$ cat src/rtl/mem_access_stage_pkg.sv
// Shared pipeline definitions for the memory-access stage: FSM encoding,
// default bus timeout, write-back select codes and address helpers.
package mem_access_stage_pkg;

    localparam logic [1:0] ST_IDLE = 2'd0;
    localparam logic [1:0] ST_BUSY = 2'd1;
    localparam logic [1:0] ST_DONE = 2'd2;

    localparam int DEFAULT_TIMEOUT = 15;

    // RegDst selects which field names the destination register
    localparam logic [1:0] REGDST_RT = 2'd0;
    localparam logic [1:0] REGDST_RD = 2'd1;
    localparam logic [1:0] REGDST_RA = 2'd2;

    // MemtoReg selects the write-back data source
    localparam logic [1:0] MEMTOREG_ALU = 2'd0;
    localparam logic [1:0] MEMTOREG_MEM = 2'd1;
    localparam logic [1:0] MEMTOREG_PC  = 2'd2;

    typedef struct packed {
        logic [31:0] addr;
        logic [31:0] wdata;
        logic        we;
    } mem_access_t;

    function automatic logic [31:0] word_align(input logic [31:0] byte_addr);
        return byte_addr & 32'hFFFF_FFFC;
    endfunction

    function automatic logic is_misaligned(input logic [31:0] byte_addr);
        return (byte_addr[1:0] != 2'b00);
    endfunction

endpackage

$ cat src/rtl/mem_access_stage_timeout_counter.sv
// Counts bus wait cycles; expired is high during the last allowed wait cycle
// so the owner can leave BUSY on that same edge.
module mem_timeout_counter
    import mem_access_stage_pkg::*;
#(
    parameter int TIMEOUT = DEFAULT_TIMEOUT
) (
    input  logic clk,
    input  logic reset,
    input  logic clear,
    input  logic enable,
    output logic expired
);

    localparam int CW = (TIMEOUT < 2) ? 1 : $clog2(TIMEOUT);

    logic [CW-1:0] count_reg;

    always_ff @(posedge clk or negedge reset) begin
        if (!reset) begin
            count_reg <= '0;
        end else if (clear) begin
            count_reg <= '0;
        end else if (enable && !expired) begin
            count_reg <= count_reg + CW'(1);
        end
    end

    assign expired = (count_reg == CW'(TIMEOUT - 1));

endmodule

$ cat src/rtl/mem_access_stage.sv
// MEM pipeline stage: passes EX/MEM fields to MEM/WB and runs a stalling
// IDLE/BUSY/DONE handshake with the data bus for loads and stores.
module mem_access_stage
    import mem_access_stage_pkg::*;
#(
    parameter int TIMEOUT = DEFAULT_TIMEOUT
) (
    input  logic        clk,
    input  logic        reset,
    input  logic        validin,
    input  logic [4:0]  Rtin,
    input  logic [4:0]  Rdin,
    input  logic [31:0] PCplusin,
    input  logic [31:0] ALUresultin,
    input  logic [31:0] wdatain,
    input  logic        MemRdin,
    input  logic        MemWrin,
    input  logic [1:0]  RegDstin,
    input  logic        RegWrin,
    input  logic [1:0]  MemtoRegin,
    output logic        mem_req,
    output logic        mem_we,
    output logic [31:0] mem_addr,
    output logic [31:0] mem_wdata,
    input  logic [31:0] mem_rdata,
    input  logic        mem_ack,
    output logic [4:0]  Rtout,
    output logic [4:0]  Rdout,
    output logic [31:0] PCplusout,
    output logic [31:0] rdataout,
    output logic [31:0] ALUresultout,
    output logic [1:0]  RegDstout,
    output logic        RegWrout,
    output logic [1:0]  MemtoRegout,
    output logic        stall,
    output logic        misalign,
    output logic        bus_err
);

    logic [1:0]   state_reg;
    logic [1:0]   state_next;
    mem_access_t  access_reg;
    logic [31:0]  rdata_reg;
    logic         err_reg;

    logic mem_op;
    logic bad_addr;
    logic start;
    logic in_busy;
    logic expired;

    assign mem_op   = validin & (MemRdin | MemWrin);
    assign bad_addr = is_misaligned(ALUresultin);
    assign start    = (state_reg == ST_IDLE) & mem_op & ~bad_addr;
    assign in_busy  = (state_reg == ST_BUSY);

    // Wait counter only runs in BUSY; any other state holds it cleared.
    mem_timeout_counter #(
        .TIMEOUT (TIMEOUT)
    ) u_timeout (
        .clk     (clk),
        .reset   (reset),
        .clear   (~in_busy),
        .enable  (in_busy & ~mem_ack),
        .expired (expired)
    );

    always_comb begin
        state_next = state_reg;
        case (state_reg)
            ST_IDLE: if (start) state_next = ST_BUSY;
            ST_BUSY: if (mem_ack || expired) state_next = ST_DONE;
            ST_DONE: state_next = ST_IDLE;
            default: state_next = ST_IDLE;
        endcase
    end

    always_ff @(posedge clk or negedge reset) begin
        if (!reset) begin
            state_reg  <= ST_IDLE;
            access_reg <= '0;
            rdata_reg  <= '0;
            err_reg    <= 1'b0;
        end else begin
            state_reg <= state_next;
            case (state_reg)
                ST_IDLE: begin
                    if (start) begin
                        access_reg.addr  <= ALUresultin;
                        access_reg.wdata <= wdatain;
                        access_reg.we    <= MemWrin;
                        err_reg          <= 1'b0;
                    end
                end
                ST_BUSY: begin
                    // An ack on the expiring cycle still wins over the timeout.
                    if (mem_ack) begin
                        rdata_reg <= access_reg.we ? 32'd0 : mem_rdata;
                        err_reg   <= 1'b0;
                    end else if (expired) begin
                        rdata_reg <= 32'd0;
                        err_reg   <= 1'b1;
                    end
                end
                ST_DONE: err_reg <= 1'b0;
                default: err_reg <= 1'b0;
            endcase
        end
    end

    assign mem_req   = in_busy;
    assign mem_we    = in_busy & access_reg.we;
    assign mem_addr  = word_align(access_reg.addr);
    assign mem_wdata = access_reg.wdata;

    // Upstream registers are frozen by stall, so the inputs still describe
    // the same instruction when DONE forwards them.
    assign Rtout        = Rtin;
    assign Rdout        = Rdin;
    assign PCplusout    = PCplusin;
    assign ALUresultout = ALUresultin;
    assign RegDstout    = RegDstin;
    assign MemtoRegout  = MemtoRegin;

    always_comb begin
        stall    = 1'b0;
        misalign = 1'b0;
        bus_err  = 1'b0;
        RegWrout = 1'b0;
        rdataout = 32'd0;
        case (state_reg)
            ST_IDLE: begin
                if (!mem_op) begin
                    RegWrout = RegWrin & validin;
                end else if (bad_addr) begin
                    misalign = 1'b1;
                end else begin
                    stall = 1'b1;
                end
            end
            ST_BUSY: stall = 1'b1;
            ST_DONE: begin
                bus_err  = err_reg;
                RegWrout = RegWrin & ~err_reg;
                rdataout = rdata_reg;
            end
            default: stall = 1'b0;
        endcase
    end

endmodule

$ cat config.mk
export PLATFORM = asap7
export DESIGN_NAME = mem_access_stage
export DESIGN_NICKNAME = d
export VERILOG_FILES = /design/src/rtl/mem_access_stage_pkg.sv /design/src/rtl/mem_access_stage_timeout_counter.sv /design/src/rtl/mem_access_stage.sv
export SDC_FILE = /design/constraint.sdc
export NUM_CORES = 1
export LEC_CHECK = 0
export BUFFER_PORTS_ARGS = -buffer_cell BUFx4_ASAP7_75t_R
export CAP_MARGIN = 10
export CORE_ASPECT_RATIO = 1.2
export CORE_MARGIN = 1
export CORE_UTILIZATION = 51
export CORNER = TC
export CTS_CLUSTER_DIAMETER = 15
export DETAILED_ROUTE_END_ITERATION = 6
export PLACE_DENSITY = 0.88
export SYNTH_ARGS = -nofsm -noshare
export SYNTH_HDL_FRONTEND = slang
export SYNTH_SLANG_ARGS = --single-unit
export TNS_END_PERCENT = 5
$ cat constraint.sdc
# times in ps, capacitances in fF
create_clock -name clk -period 430 [get_ports clk]
set_input_delay 64.5 -clock clk [delete_from_list [all_inputs] [get_ports clk]]
set_output_delay 64.5 -clock clk [all_outputs]
set_load 10 [all_outputs]
==> flow_summary.json, run 1 <==
{
  "multiInputGateArea_um2": 21.7,
  "reg2reg_depth": 5,
  "cp-start-kind": "flip-flop",
  "row_count": 49,
  "dpl_cell_area_um2": 97.0,
  "wl_per_cell_um": 1.96,
  "critPathMaxFanout": 30,
  "layout_common_cells": "243 x BUFx4, 102 x INVx1, 102 x DFFASRHQNx1, 102 x TIEHIx1",
  "die_w_um": 13.3,
  "synth.area.top_cells": "DFFASRHQNx1 50%, BUFx2 15%, AO21x1 7.4%",
  "wl_m3_um": 854,
  "grt_first_pass_wirelength_um": 2680,
  "cts_hold_buffers": 0,
  "outcome": "completed",
  "start_util_pct": 52.4,
  "drc_errors": 0,
  "clock-sinks": 102,
  "crit_required_ps": 366,
  "peakVddDrop_uv": 5740,
  "grtUsageTotal_pct": 10.2,
  "cts_tree": "done",
  "wirelength_m2_um": 520,
  "htree_levels": 3,
  "slew_headroom_pct": 21.6,
  "vias": 5389,
  "drt-pass1-iter-count": 3,
  "worstReg2RegEnd": "mem_wdata[14]$_DFFE_PN0P_",
  "routed_wl_um": 1730,
  "slew_violations": 0,
  "ys.flop_type": "DFFASRHQNx1",
  "syn_inst": 598,
  "postLayoutCoreUtil_pct": 67.1,
  "powerDensity_nw_per_um2": 10400,
  "setup_tns_ps": 0,
  "clkLatencyLatePin_ps": 67,
  "gr-total-overflow": 0,
  "finalSetupViolations": 0,
  "mostFrequentLayoutCell": "BUFx4",
  "syn_avg_cell_area_um2": 0.130,
  "synth_seq_area_share_pct": 49.9,
  "dieHeight_um": 15.5,
  "hp-start": "wdatain[0]",
  "synth_top_area_share_pct": 49.9,
  "synth_seq_cells": 102,
  "rsz0062_at_grt": "no",
  "syn2layout_area_growth_pct": 28.1,
  "grt_pass1_vias": 5278,
  "cts_buffers": 9,
  "fin_cells": 884,
  "seq_area_um2": 38.7,
  "cts_setup_buffers": 0,
  "synth_area_um2": 77.6,
  "cap_violations": 0,
  "core_region_area_um2": 148,
  "tightestPinTransition_ps": 251,
  "yosysTopAreaCell": "DFFASRHQNx1",
  "root_buffer": "BUFx4",
  "fmax_mhz": 2450,
  "synthArstFlopShare_pct": 100,
  "worst_setup_path_end_kind": "primary output",
  "fill_cells": 725,
  "drive_gt1_share_pct": 37.9,
  "antenna_left": 0,
  "drt_iter0_drc": 148,
  "dieArea_um2": 206,
  "cp-endpoint": "stall",
  "grt_start_max_net_pins": 103,
  "worstSetupStartpoint": "state_reg[0]$_DFFE_PN0P_",
  "static-leakage-power_nw": 73.3,
  "r2r-start": "state_reg[0]$_DFFE_PN0P_",
  "worstPathArrival_ps": 344,
  "fin_skew_ps": 5.19,
  "routed_via_density": 6.10,
  "synth_warnings": 1,
  "pre_cts_ws_ps": 96.8,
  "gp_congestion": 0.573,
  "synth_cell_types": 25,
  "routed.top_layer": "M6",
  "io_pins": 329,
  "path_clk_slew_ps": 34,
  "worstHoldPathType": "input pin to flip-flop",
  "setup.worst_path.class": "flip-flop to primary output",
  "cts_buffer_depth": 2,
  "final_cell_area_um2": 99.3,
  "final-hold-violation-count": 0,
  "final_nets": 930,
  "post_cts_resized": 0,
  "setup_ws_ps": 21.3,
  "hpwl_um": 1340,
  "insertedDiodeCount": 0,
  "m4_length_um": 201,
  "port_buffers": 234,
  "period_minus_slack_ps": 409,
  "regToRegSetupSlack_ps": 82,
  "place_inst": 868,
  "finalCritPeriodShare_pct": 95.1
}
==> Yosys cell counts (3+ instances only) <==
| library cell | n |
|---|---|
| AND3x1 | 37 |
| NOR2x1 | 66 |
| AO22x2 | 30 |
| INVx1 | 102 |
| DFFASRHQNx1 | 102 |
| NAND2x1 | 4 |
| AO21x1 | 66 |
| BUFx3 | 5 |
| OA211x2 | 4 |
| AND2x2 | 3 |
| BUFx2 | 161 |
==> kinds of logic after synthesis <==
| kind of cell | after synthesis | share of synthesized area [%] |
|---|---|---|
| buffers and inverters | 272 | 22.1 |
| AO/OA/AOI/OAI | 103 | 14.2 |
| XOR/XNOR | 2 | 0.414 |
| flip-flops | 102 | 49.9 |
| other | 2 | 0.113 |
| AND/OR/NAND/NOR | 117 | 13.4 |
==> worst max-delay path, cell delays in order, from the launching register on <==
cell and delay (ps):
DFFASRHQNx1 92, OA211x2 57, AND3x4 47, OR2x2 37, BUFx4 36
==> through the flow <==
| step | hold WS [ps] | power (mW) |
|---|---|---|
| after floorplan | 43.3 | 0.822 |
| after global placement | 70.3 | 0.879 |
| after detailed placement | 70.6 | 0.885 |
| after CTS | 17.0 | 1.04 |
| after global routing | 11.6 | 1.06 |
| final | 17.2 | 1.04 |
==> cell type report <==
type                       instances  share of cell area, %
tie                              104                   4.58
tap                               98                   2.88
multi-input combinational        222                   21.8
sequential                       102                   38.9
clock buffer                      10                   1.10
timing repair buffer             239                   24.8
clock inverter                     6                   1.26
inverter                         103                   4.55
==> how the worst min path moves through the flow <==
stage | cells past startpoint | end
3_5_place_dp | 2 | rdata_reg[2]$_DFFE_PN0P_
6_report | 2 | mem_wdata[0]$_DFFE_PN0P_
2_1_floorplan | 0 | access_reg[0]$_DFFE_PN0P_
5_1_grt | 2 | mem_wdata[0]$_DFFE_PN0P_
3_3_place_gp | 2 | rdata_reg[31]$_DFFE_PN0P_
4_1_cts | 2 | rdata_reg[12]$_DFFE_PN0P_
==> layer usage <==
metal / global-route usage [%] / vias up
M5: 5.51 / 28
M4: 4.54 / 236
M2: 19.5 / 2733
M1: - / 1970
M7: 0 / -
M6: 0.528 / 0
M3: 20.3 / 422
==> power breakdown <==
| part | internal, mW | switching, mW | leakage (nW) |
|---|---|---|---|
| sequential | 0.335 | 0.0443 | 17.0 |
| clock | 0.0551 | 0.103 | 2.08 |
| combinational | 0.192 | 0.307 | 54.3 |
(Power assumes the default switching activity.)
==> inputs of run 2 (changes only) <==
--- a/config.mk
+++ b/config.mk
@@ -13,7 +13,8 @@
 export CORNER = TC
 export CTS_CLUSTER_DIAMETER = 15
 export DETAILED_ROUTE_END_ITERATION = 6
-export PLACE_DENSITY = 0.88
+export PLACE_DENSITY = 0.95
+export RECOVER_POWER = 100
 export SYNTH_ARGS = -nofsm -noshare
 export SYNTH_HDL_FRONTEND = slang
 export SYNTH_SLANG_ARGS = --single-unit
==> flow_summary.json, run 2 (synthesis results as in run 1) <==
{
  "outcome": "complete, but fails checks",
  "clock-sinks": 102,
  "finalCritPeriodShare_pct": 92.0,
  "worstPathArrival_ps": 331,
  "comb_power_share_pct": 45.8,
  "start_util_pct": 52.4,
  "critical-path-max-stage-delay_ps": 86,
  "slew_headroom_pct": -1.69,
  "worstSetupStartpoint": "state_reg[1]$_DFFE_PN0P_",
  "static-leakage-power_nw": 63.7,
  "cap_violations": 0,
  "grtUsageTotal_pct": 9.95,
  "r2r-start": "state_reg[1]$_DFFE_PN0P_",
  "powerDensity_nw_per_um2": 10600,
  "die_w_um": 13.3,
  "gr-total-overflow": 0,
  "rsz0062_at_grt": "no",
  "swShare_pct": 44.3,
  "cts_buffer_depth": 2,
  "gp_congestion": 0.547,
  "failed_checks": "slew limit",
  "layout_common_cells": "137 x BUFx2, 111 x BUFx4, 103 x INVx1, 102 x DFFASRHQNx1, 102 x TIEHIx1",
  "post_cts_resized": 0,
  "drt_iter0_drc": 96,
  "crit_required_ps": 366,
  "mostFrequentLayoutCell": "BUFx2",
  "drc_errors": 0,
  "critPathBufInv": 3,
  "hp-start": "mem_rdata[18]",
  "row_count": 49,
  "syn2layout_area_growth_pct": 22.0,
  "io_pins": 329,
  "slew_violations": 21,
  "drive_gt1_share_pct": 36.3,
  "worstHoldPathType": "input pin to flip-flop",
  "drt-pass1-iter-count": 3,
  "peakVddDrop_uv": 6140,
  "tightestPinTransition_ps": 325,
  "routed_wl_um": 1680,
  "port_buffers": 234,
  "critPathMaxFanout": 32,
  "core_region_area_um2": 148,
  "dieArea_um2": 206,
  "path_clk_slew_ps": 30,
  "root_buffer": "BUFx4",
  "place_inst": 870,
  "finalSetupViolations": 0,
  "htree_levels": 3,
  "grt_first_pass_wirelength_um": 2600,
  "cp-start-kind": "flip-flop",
  "routed_via_density": 6.02,
  "final-hold-violation-count": 0,
  "fin_cells": 886,
  "insertedDiodeCount": 0,
  "cpMostUsedCell": "BUFx2",
  "clkLatencyLatePin_ps": 67,
  "cts_setup_buffers": 0,
  "slowest_stage": "DFFASRHQNx1",
  "hpwl_um": 1310,
  "worst_setup_path_end_kind": "primary output",
  "final_nets": 932,
  "power_mw": 1.00,
  "pwr-share-clk_pct": 16.4,
  "cts_tree": "done",
  "setup_tns_ps": 0,
  "grt_start_max_net_pins": 71,
  "fin_skew_ps": 4.66,
  "dieHeight_um": 15.5,
  "wl_per_cell_um": 1.90,
  "power.switching_mw": 0.443,
  "crit_chain": "INVx1, BUFx2, AND3x1, BUFx2",
  "setup.worst_path.class": "flip-flop to primary output",
  "cts_buffers": 9,
  "vias": 5332,
  "fmax_mhz": 2530,
  "crit_family": "buffers and inverters",
  "power_frac_seq_pct": 37.8,
  "cts_hold_buffers": 0,
  "p_int_mw": 0.558,
  "grt_pass1_vias": 5075,
  "period_minus_slack_ps": 396,
  "antenna_left": 0
}
[run 2: per-stage QoR]
step                      hold WS [ps]  instance area [um^2]  worst slack [ps]  util [%]
final                             18.7                  94.6              34.4      64.0
after global routing              13.8                  94.6              18.3      64.0
after CTS                         16.9                  98.8              32.1      66.8
after detailed placement          70.1                  97.0              91.9      65.6
after global placement            70.0                  97.0              97.9      65.6
after floorplan                   43.3                  82.0               112         -
[run 2: cell type report]
type	instances	area, um^2
timing repair buffer	241	20.6
tie	104	4.55
fill	797	53.3
multi-input combinational	222	21.5
inverter	103	4.51
clock inverter	3	0.306
sequential	102	38.7
clock buffer	13	1.55
tap	98	2.86
[run 2: final timing paths]
kind	slack [ps]	cells after the start	end
max	34	4	rdataout[3]
min	19	2	rdata_reg[18]$_DFFE_PN0P_
max reg2reg	40	5	err_reg$_DFFE_PN0P_
min reg2reg	69	2	rdata_reg[18]$_DFFE_PN0P_
max in group asynchronous	209	2	mem_addr[5]$_DFFE_PN0P_
min in group asynchronous	40	1	rdata_reg[26]$_DFFE_PN0P_
[run 2: power groups by stage]
stage	sequential (mW)	combinational, mW	clock, mW
final	0.378	0.459	0.164
after global routing	0.383	0.473	0.175
after CTS	0.378	0.500	0.166
after global placement	0.384	0.494	0
after floorplan	0.380	0.442	0
after detailed placement	0.385	0.499	0
[run 2: layer usage]
metal	vias up	track usage (%)	routed length [um]
M4	249	4.96	198
M7	-	0	0
M6	0	0.373	5
M5	16	5.76	164
M2	2664	20.0	538
M3	429	18.6	777
M1	1974	-	-
[run 2: worst register-to-register path, stage by stage, from the launching register on]
cell and delay (ps):
DFFASRHQNx1 86, OA211x2 57, AND3x4 48, BUFx3 90, OR3x1 71, OA211x2 37
==> inputs of run 3 (changes only) <==
--- a/config.mk
+++ b/config.mk
@@ -9,12 +9,13 @@
 export CAP_MARGIN = 10
 export CORE_ASPECT_RATIO = 1.2
 export CORE_MARGIN = 1
-export CORE_UTILIZATION = 51
+export CORE_UTILIZATION = 42
 export CORNER = TC
 export CTS_CLUSTER_DIAMETER = 15
 export DETAILED_ROUTE_END_ITERATION = 6
-export PLACE_DENSITY = 0.95
-export RECOVER_POWER = 100
+export PLACE_DENSITY = 0.85
+export RECOVER_POWER = 25
+export REMOVE_ABC_BUFFERS = 1
 export SYNTH_ARGS = -nofsm -noshare
 export SYNTH_HDL_FRONTEND = slang
 export SYNTH_SLANG_ARGS = --single-unit
==> constraint.sdc (replaced) <==
# times in ps, capacitances in fF
create_clock -name clk -period 360 [get_ports clk]
set_input_delay 54 -clock clk [delete_from_list [all_inputs] [get_ports clk]]
set_output_delay 54 -clock clk [all_outputs]
set_load 10 [all_outputs]
==> flow_summary.json, run 3 (synthesis results as in run 1) <==
{
  "worstSetupStartpoint": "state_reg[1]$_DFFE_PN0P_",
  "grtUsageTotal_pct": 9.12,
  "slew_headroom_pct": 8.09,
  "mostFrequentLayoutCell": "BUFx4",
  "grt_first_pass_wirelength_um": 2770,
  "setup.worst_path.class": "flip-flop to primary output",
  "port_buffers": 234,
  "grt_start_max_net_pins": 64,
  "dieArea_um2": 243,
  "final_nets": 935,
  "critPathMaxFanout": 34,
  "routed_wl_um": 1870,
  "hpwl_um": 1480,
  "cts_tree": "done",
  "antenna_left": 0,
  "cp-start-kind": "flip-flop",
  "htree_levels": 3,
  "wl_per_cell_um": 2.08,
  "gr-total-overflow": 0,
  "clock-sinks": 102,
  "cts_buffer_depth": 2,
  "period_minus_slack_ps": 345,
  "drt_iter0_drc": 189,
  "slew_violations": 0,
  "row_count": 54,
  "drc_errors": 0,
  "setup_tns_ps": 0,
  "outcome": "completed",
  "rsz0062_at_grt": "no",
  "pre_cts_ws_ps": 61.5,
  "start_util_pct": 43.0,
  "drive_gt1_share_pct": 38.2,
  "cap_violations": 0,
  "worstHoldPathType": "input pin to flip-flop",
  "powerDensity_nw_per_um2": 12400,
  "gp_congestion": 0.562,
  "die_w_um": 14.4,
  "final-hold-violation-count": 0,
  "finalCritPeriodShare_pct": 95.7,
  "cts_buffers": 9,
  "io_pins": 329,
  "power_mw": 1.23,
  "dieHeight_um": 16.9,
  "path_clk_slew_ps": 29,
  "crit_required_ps": 306,
  "layout_common_cells": "242 x BUFx4, 102 x INVx1, 102 x DFFASRHQNx1, 102 x TIEHIx1",
  "peakVddDrop_uv": 2630,
  "clkLatencyLatePin_ps": 66,
  "root_buffer": "BUFx4",
  "fin_skew_ps": 5.46,
  "worst_setup_path_end_kind": "primary output",
  "core_region_area_um2": 180,
  "drt-pass1-iter-count": 4,
  "finalSetupViolations": 0,
  "setup_ws_ps": 15.4,
  "vias": 5401,
  "tightestPinTransition_ps": 294,
  "r2r-start": "state_reg[1]$_DFFE_PN0P_",
  "static-leakage-power_nw": 73.5,
  "grt_pass1_vias": 5072,
  "insertedDiodeCount": 0,
  "hp-start": "mem_rdata[10]",
  "fmax_mhz": 2900,
  "routed_via_density": 6.01,
  "worstPathArrival_ps": 291,
  "syn2layout_area_growth_pct": 27.8
}
run 3: layout make-up:
class	instances	area (um^2)
Tie cell	104	4.55
Sequential cell	102	38.7
Fill cell	885	81.2
Clock buffer	13	1.47
Tap cell	108	3.15
Timing Repair Buffer	244	24.9
Clock inverter	2	0.175
Multi-Input combinational cell	222	21.7
Inverter	103	4.52
run 3: power breakdown:
group	leakage (nW)	switching (mW)	total [mW]	internal (mW)
combinational	54.5	0.365	0.594	0.230
clock	2.03	0.106	0.182	0.0765
sequential	17.0	0.0512	0.451	0.400
total	73.5	0.521	1.23	0.706
run 3: timing repair:
action,in CTS,in global routing
hold buffers,1,0
hold endpoints to repair,2,0
setup buffers,1,0
resized for setup,0,3
setup endpoints to repair,1,1
run 3: path summary, 6_finish.rpt:
| path | endpoint | slack, ps | cells past startpoint |
|---|---|---|---|
| worst max register to register | mem_addr[7]$_DFFE_PN0P_ | 93 | 5 |
| worst min register to register | rdata_reg[27]$_DFFE_PN0P_ | 69 | 2 |
| worst max-delay path | RegWrout | 15 | 5 |
| max in group asynchronous | rdata_reg[14]$_DFFE_PN0P_ | 126 | 3 |
| min in group asynchronous | mem_addr[27]$_DFFE_PN0P_ | 27 | 2 |
| worst min-delay path | rdata_reg[10]$_DFFE_PN0P_ | 9 | 2 |
run 3: stage by stage:
step | instances | hold WS, ps | util (%) | cell area, um^2
floorplan | 531 | 32.8 | - | 69.4
global placement | 881 | 70.0 | 54.1 | 97.5
detailed placement | 881 | 70.4 | 54.1 | 97.5
CTS | 898 | 6.14 | 55.1 | 99.3
global route | 898 | 2.29 | 55.0 | 99.1
finish | 898 | 9.21 | 55.0 | 99.1
run 3: per-layer routing:
metal	up-vias	global-route usage, %	routed length (um)
M2	2764	19.6	642
M1	1979	-	-
M6	6	4.36	88
M4	150	6.59	332
M3	448	14.1	691
M7	-	0	0
M5	54	2.96	113
run 3: worst max-delay path, cell delays in order (launching register included):
cell	delay, ps
DFFASRHQNx1	72
INVx1	15
BUFx5	38
AO32x1	36
AND3x1	25
BUFx4	35
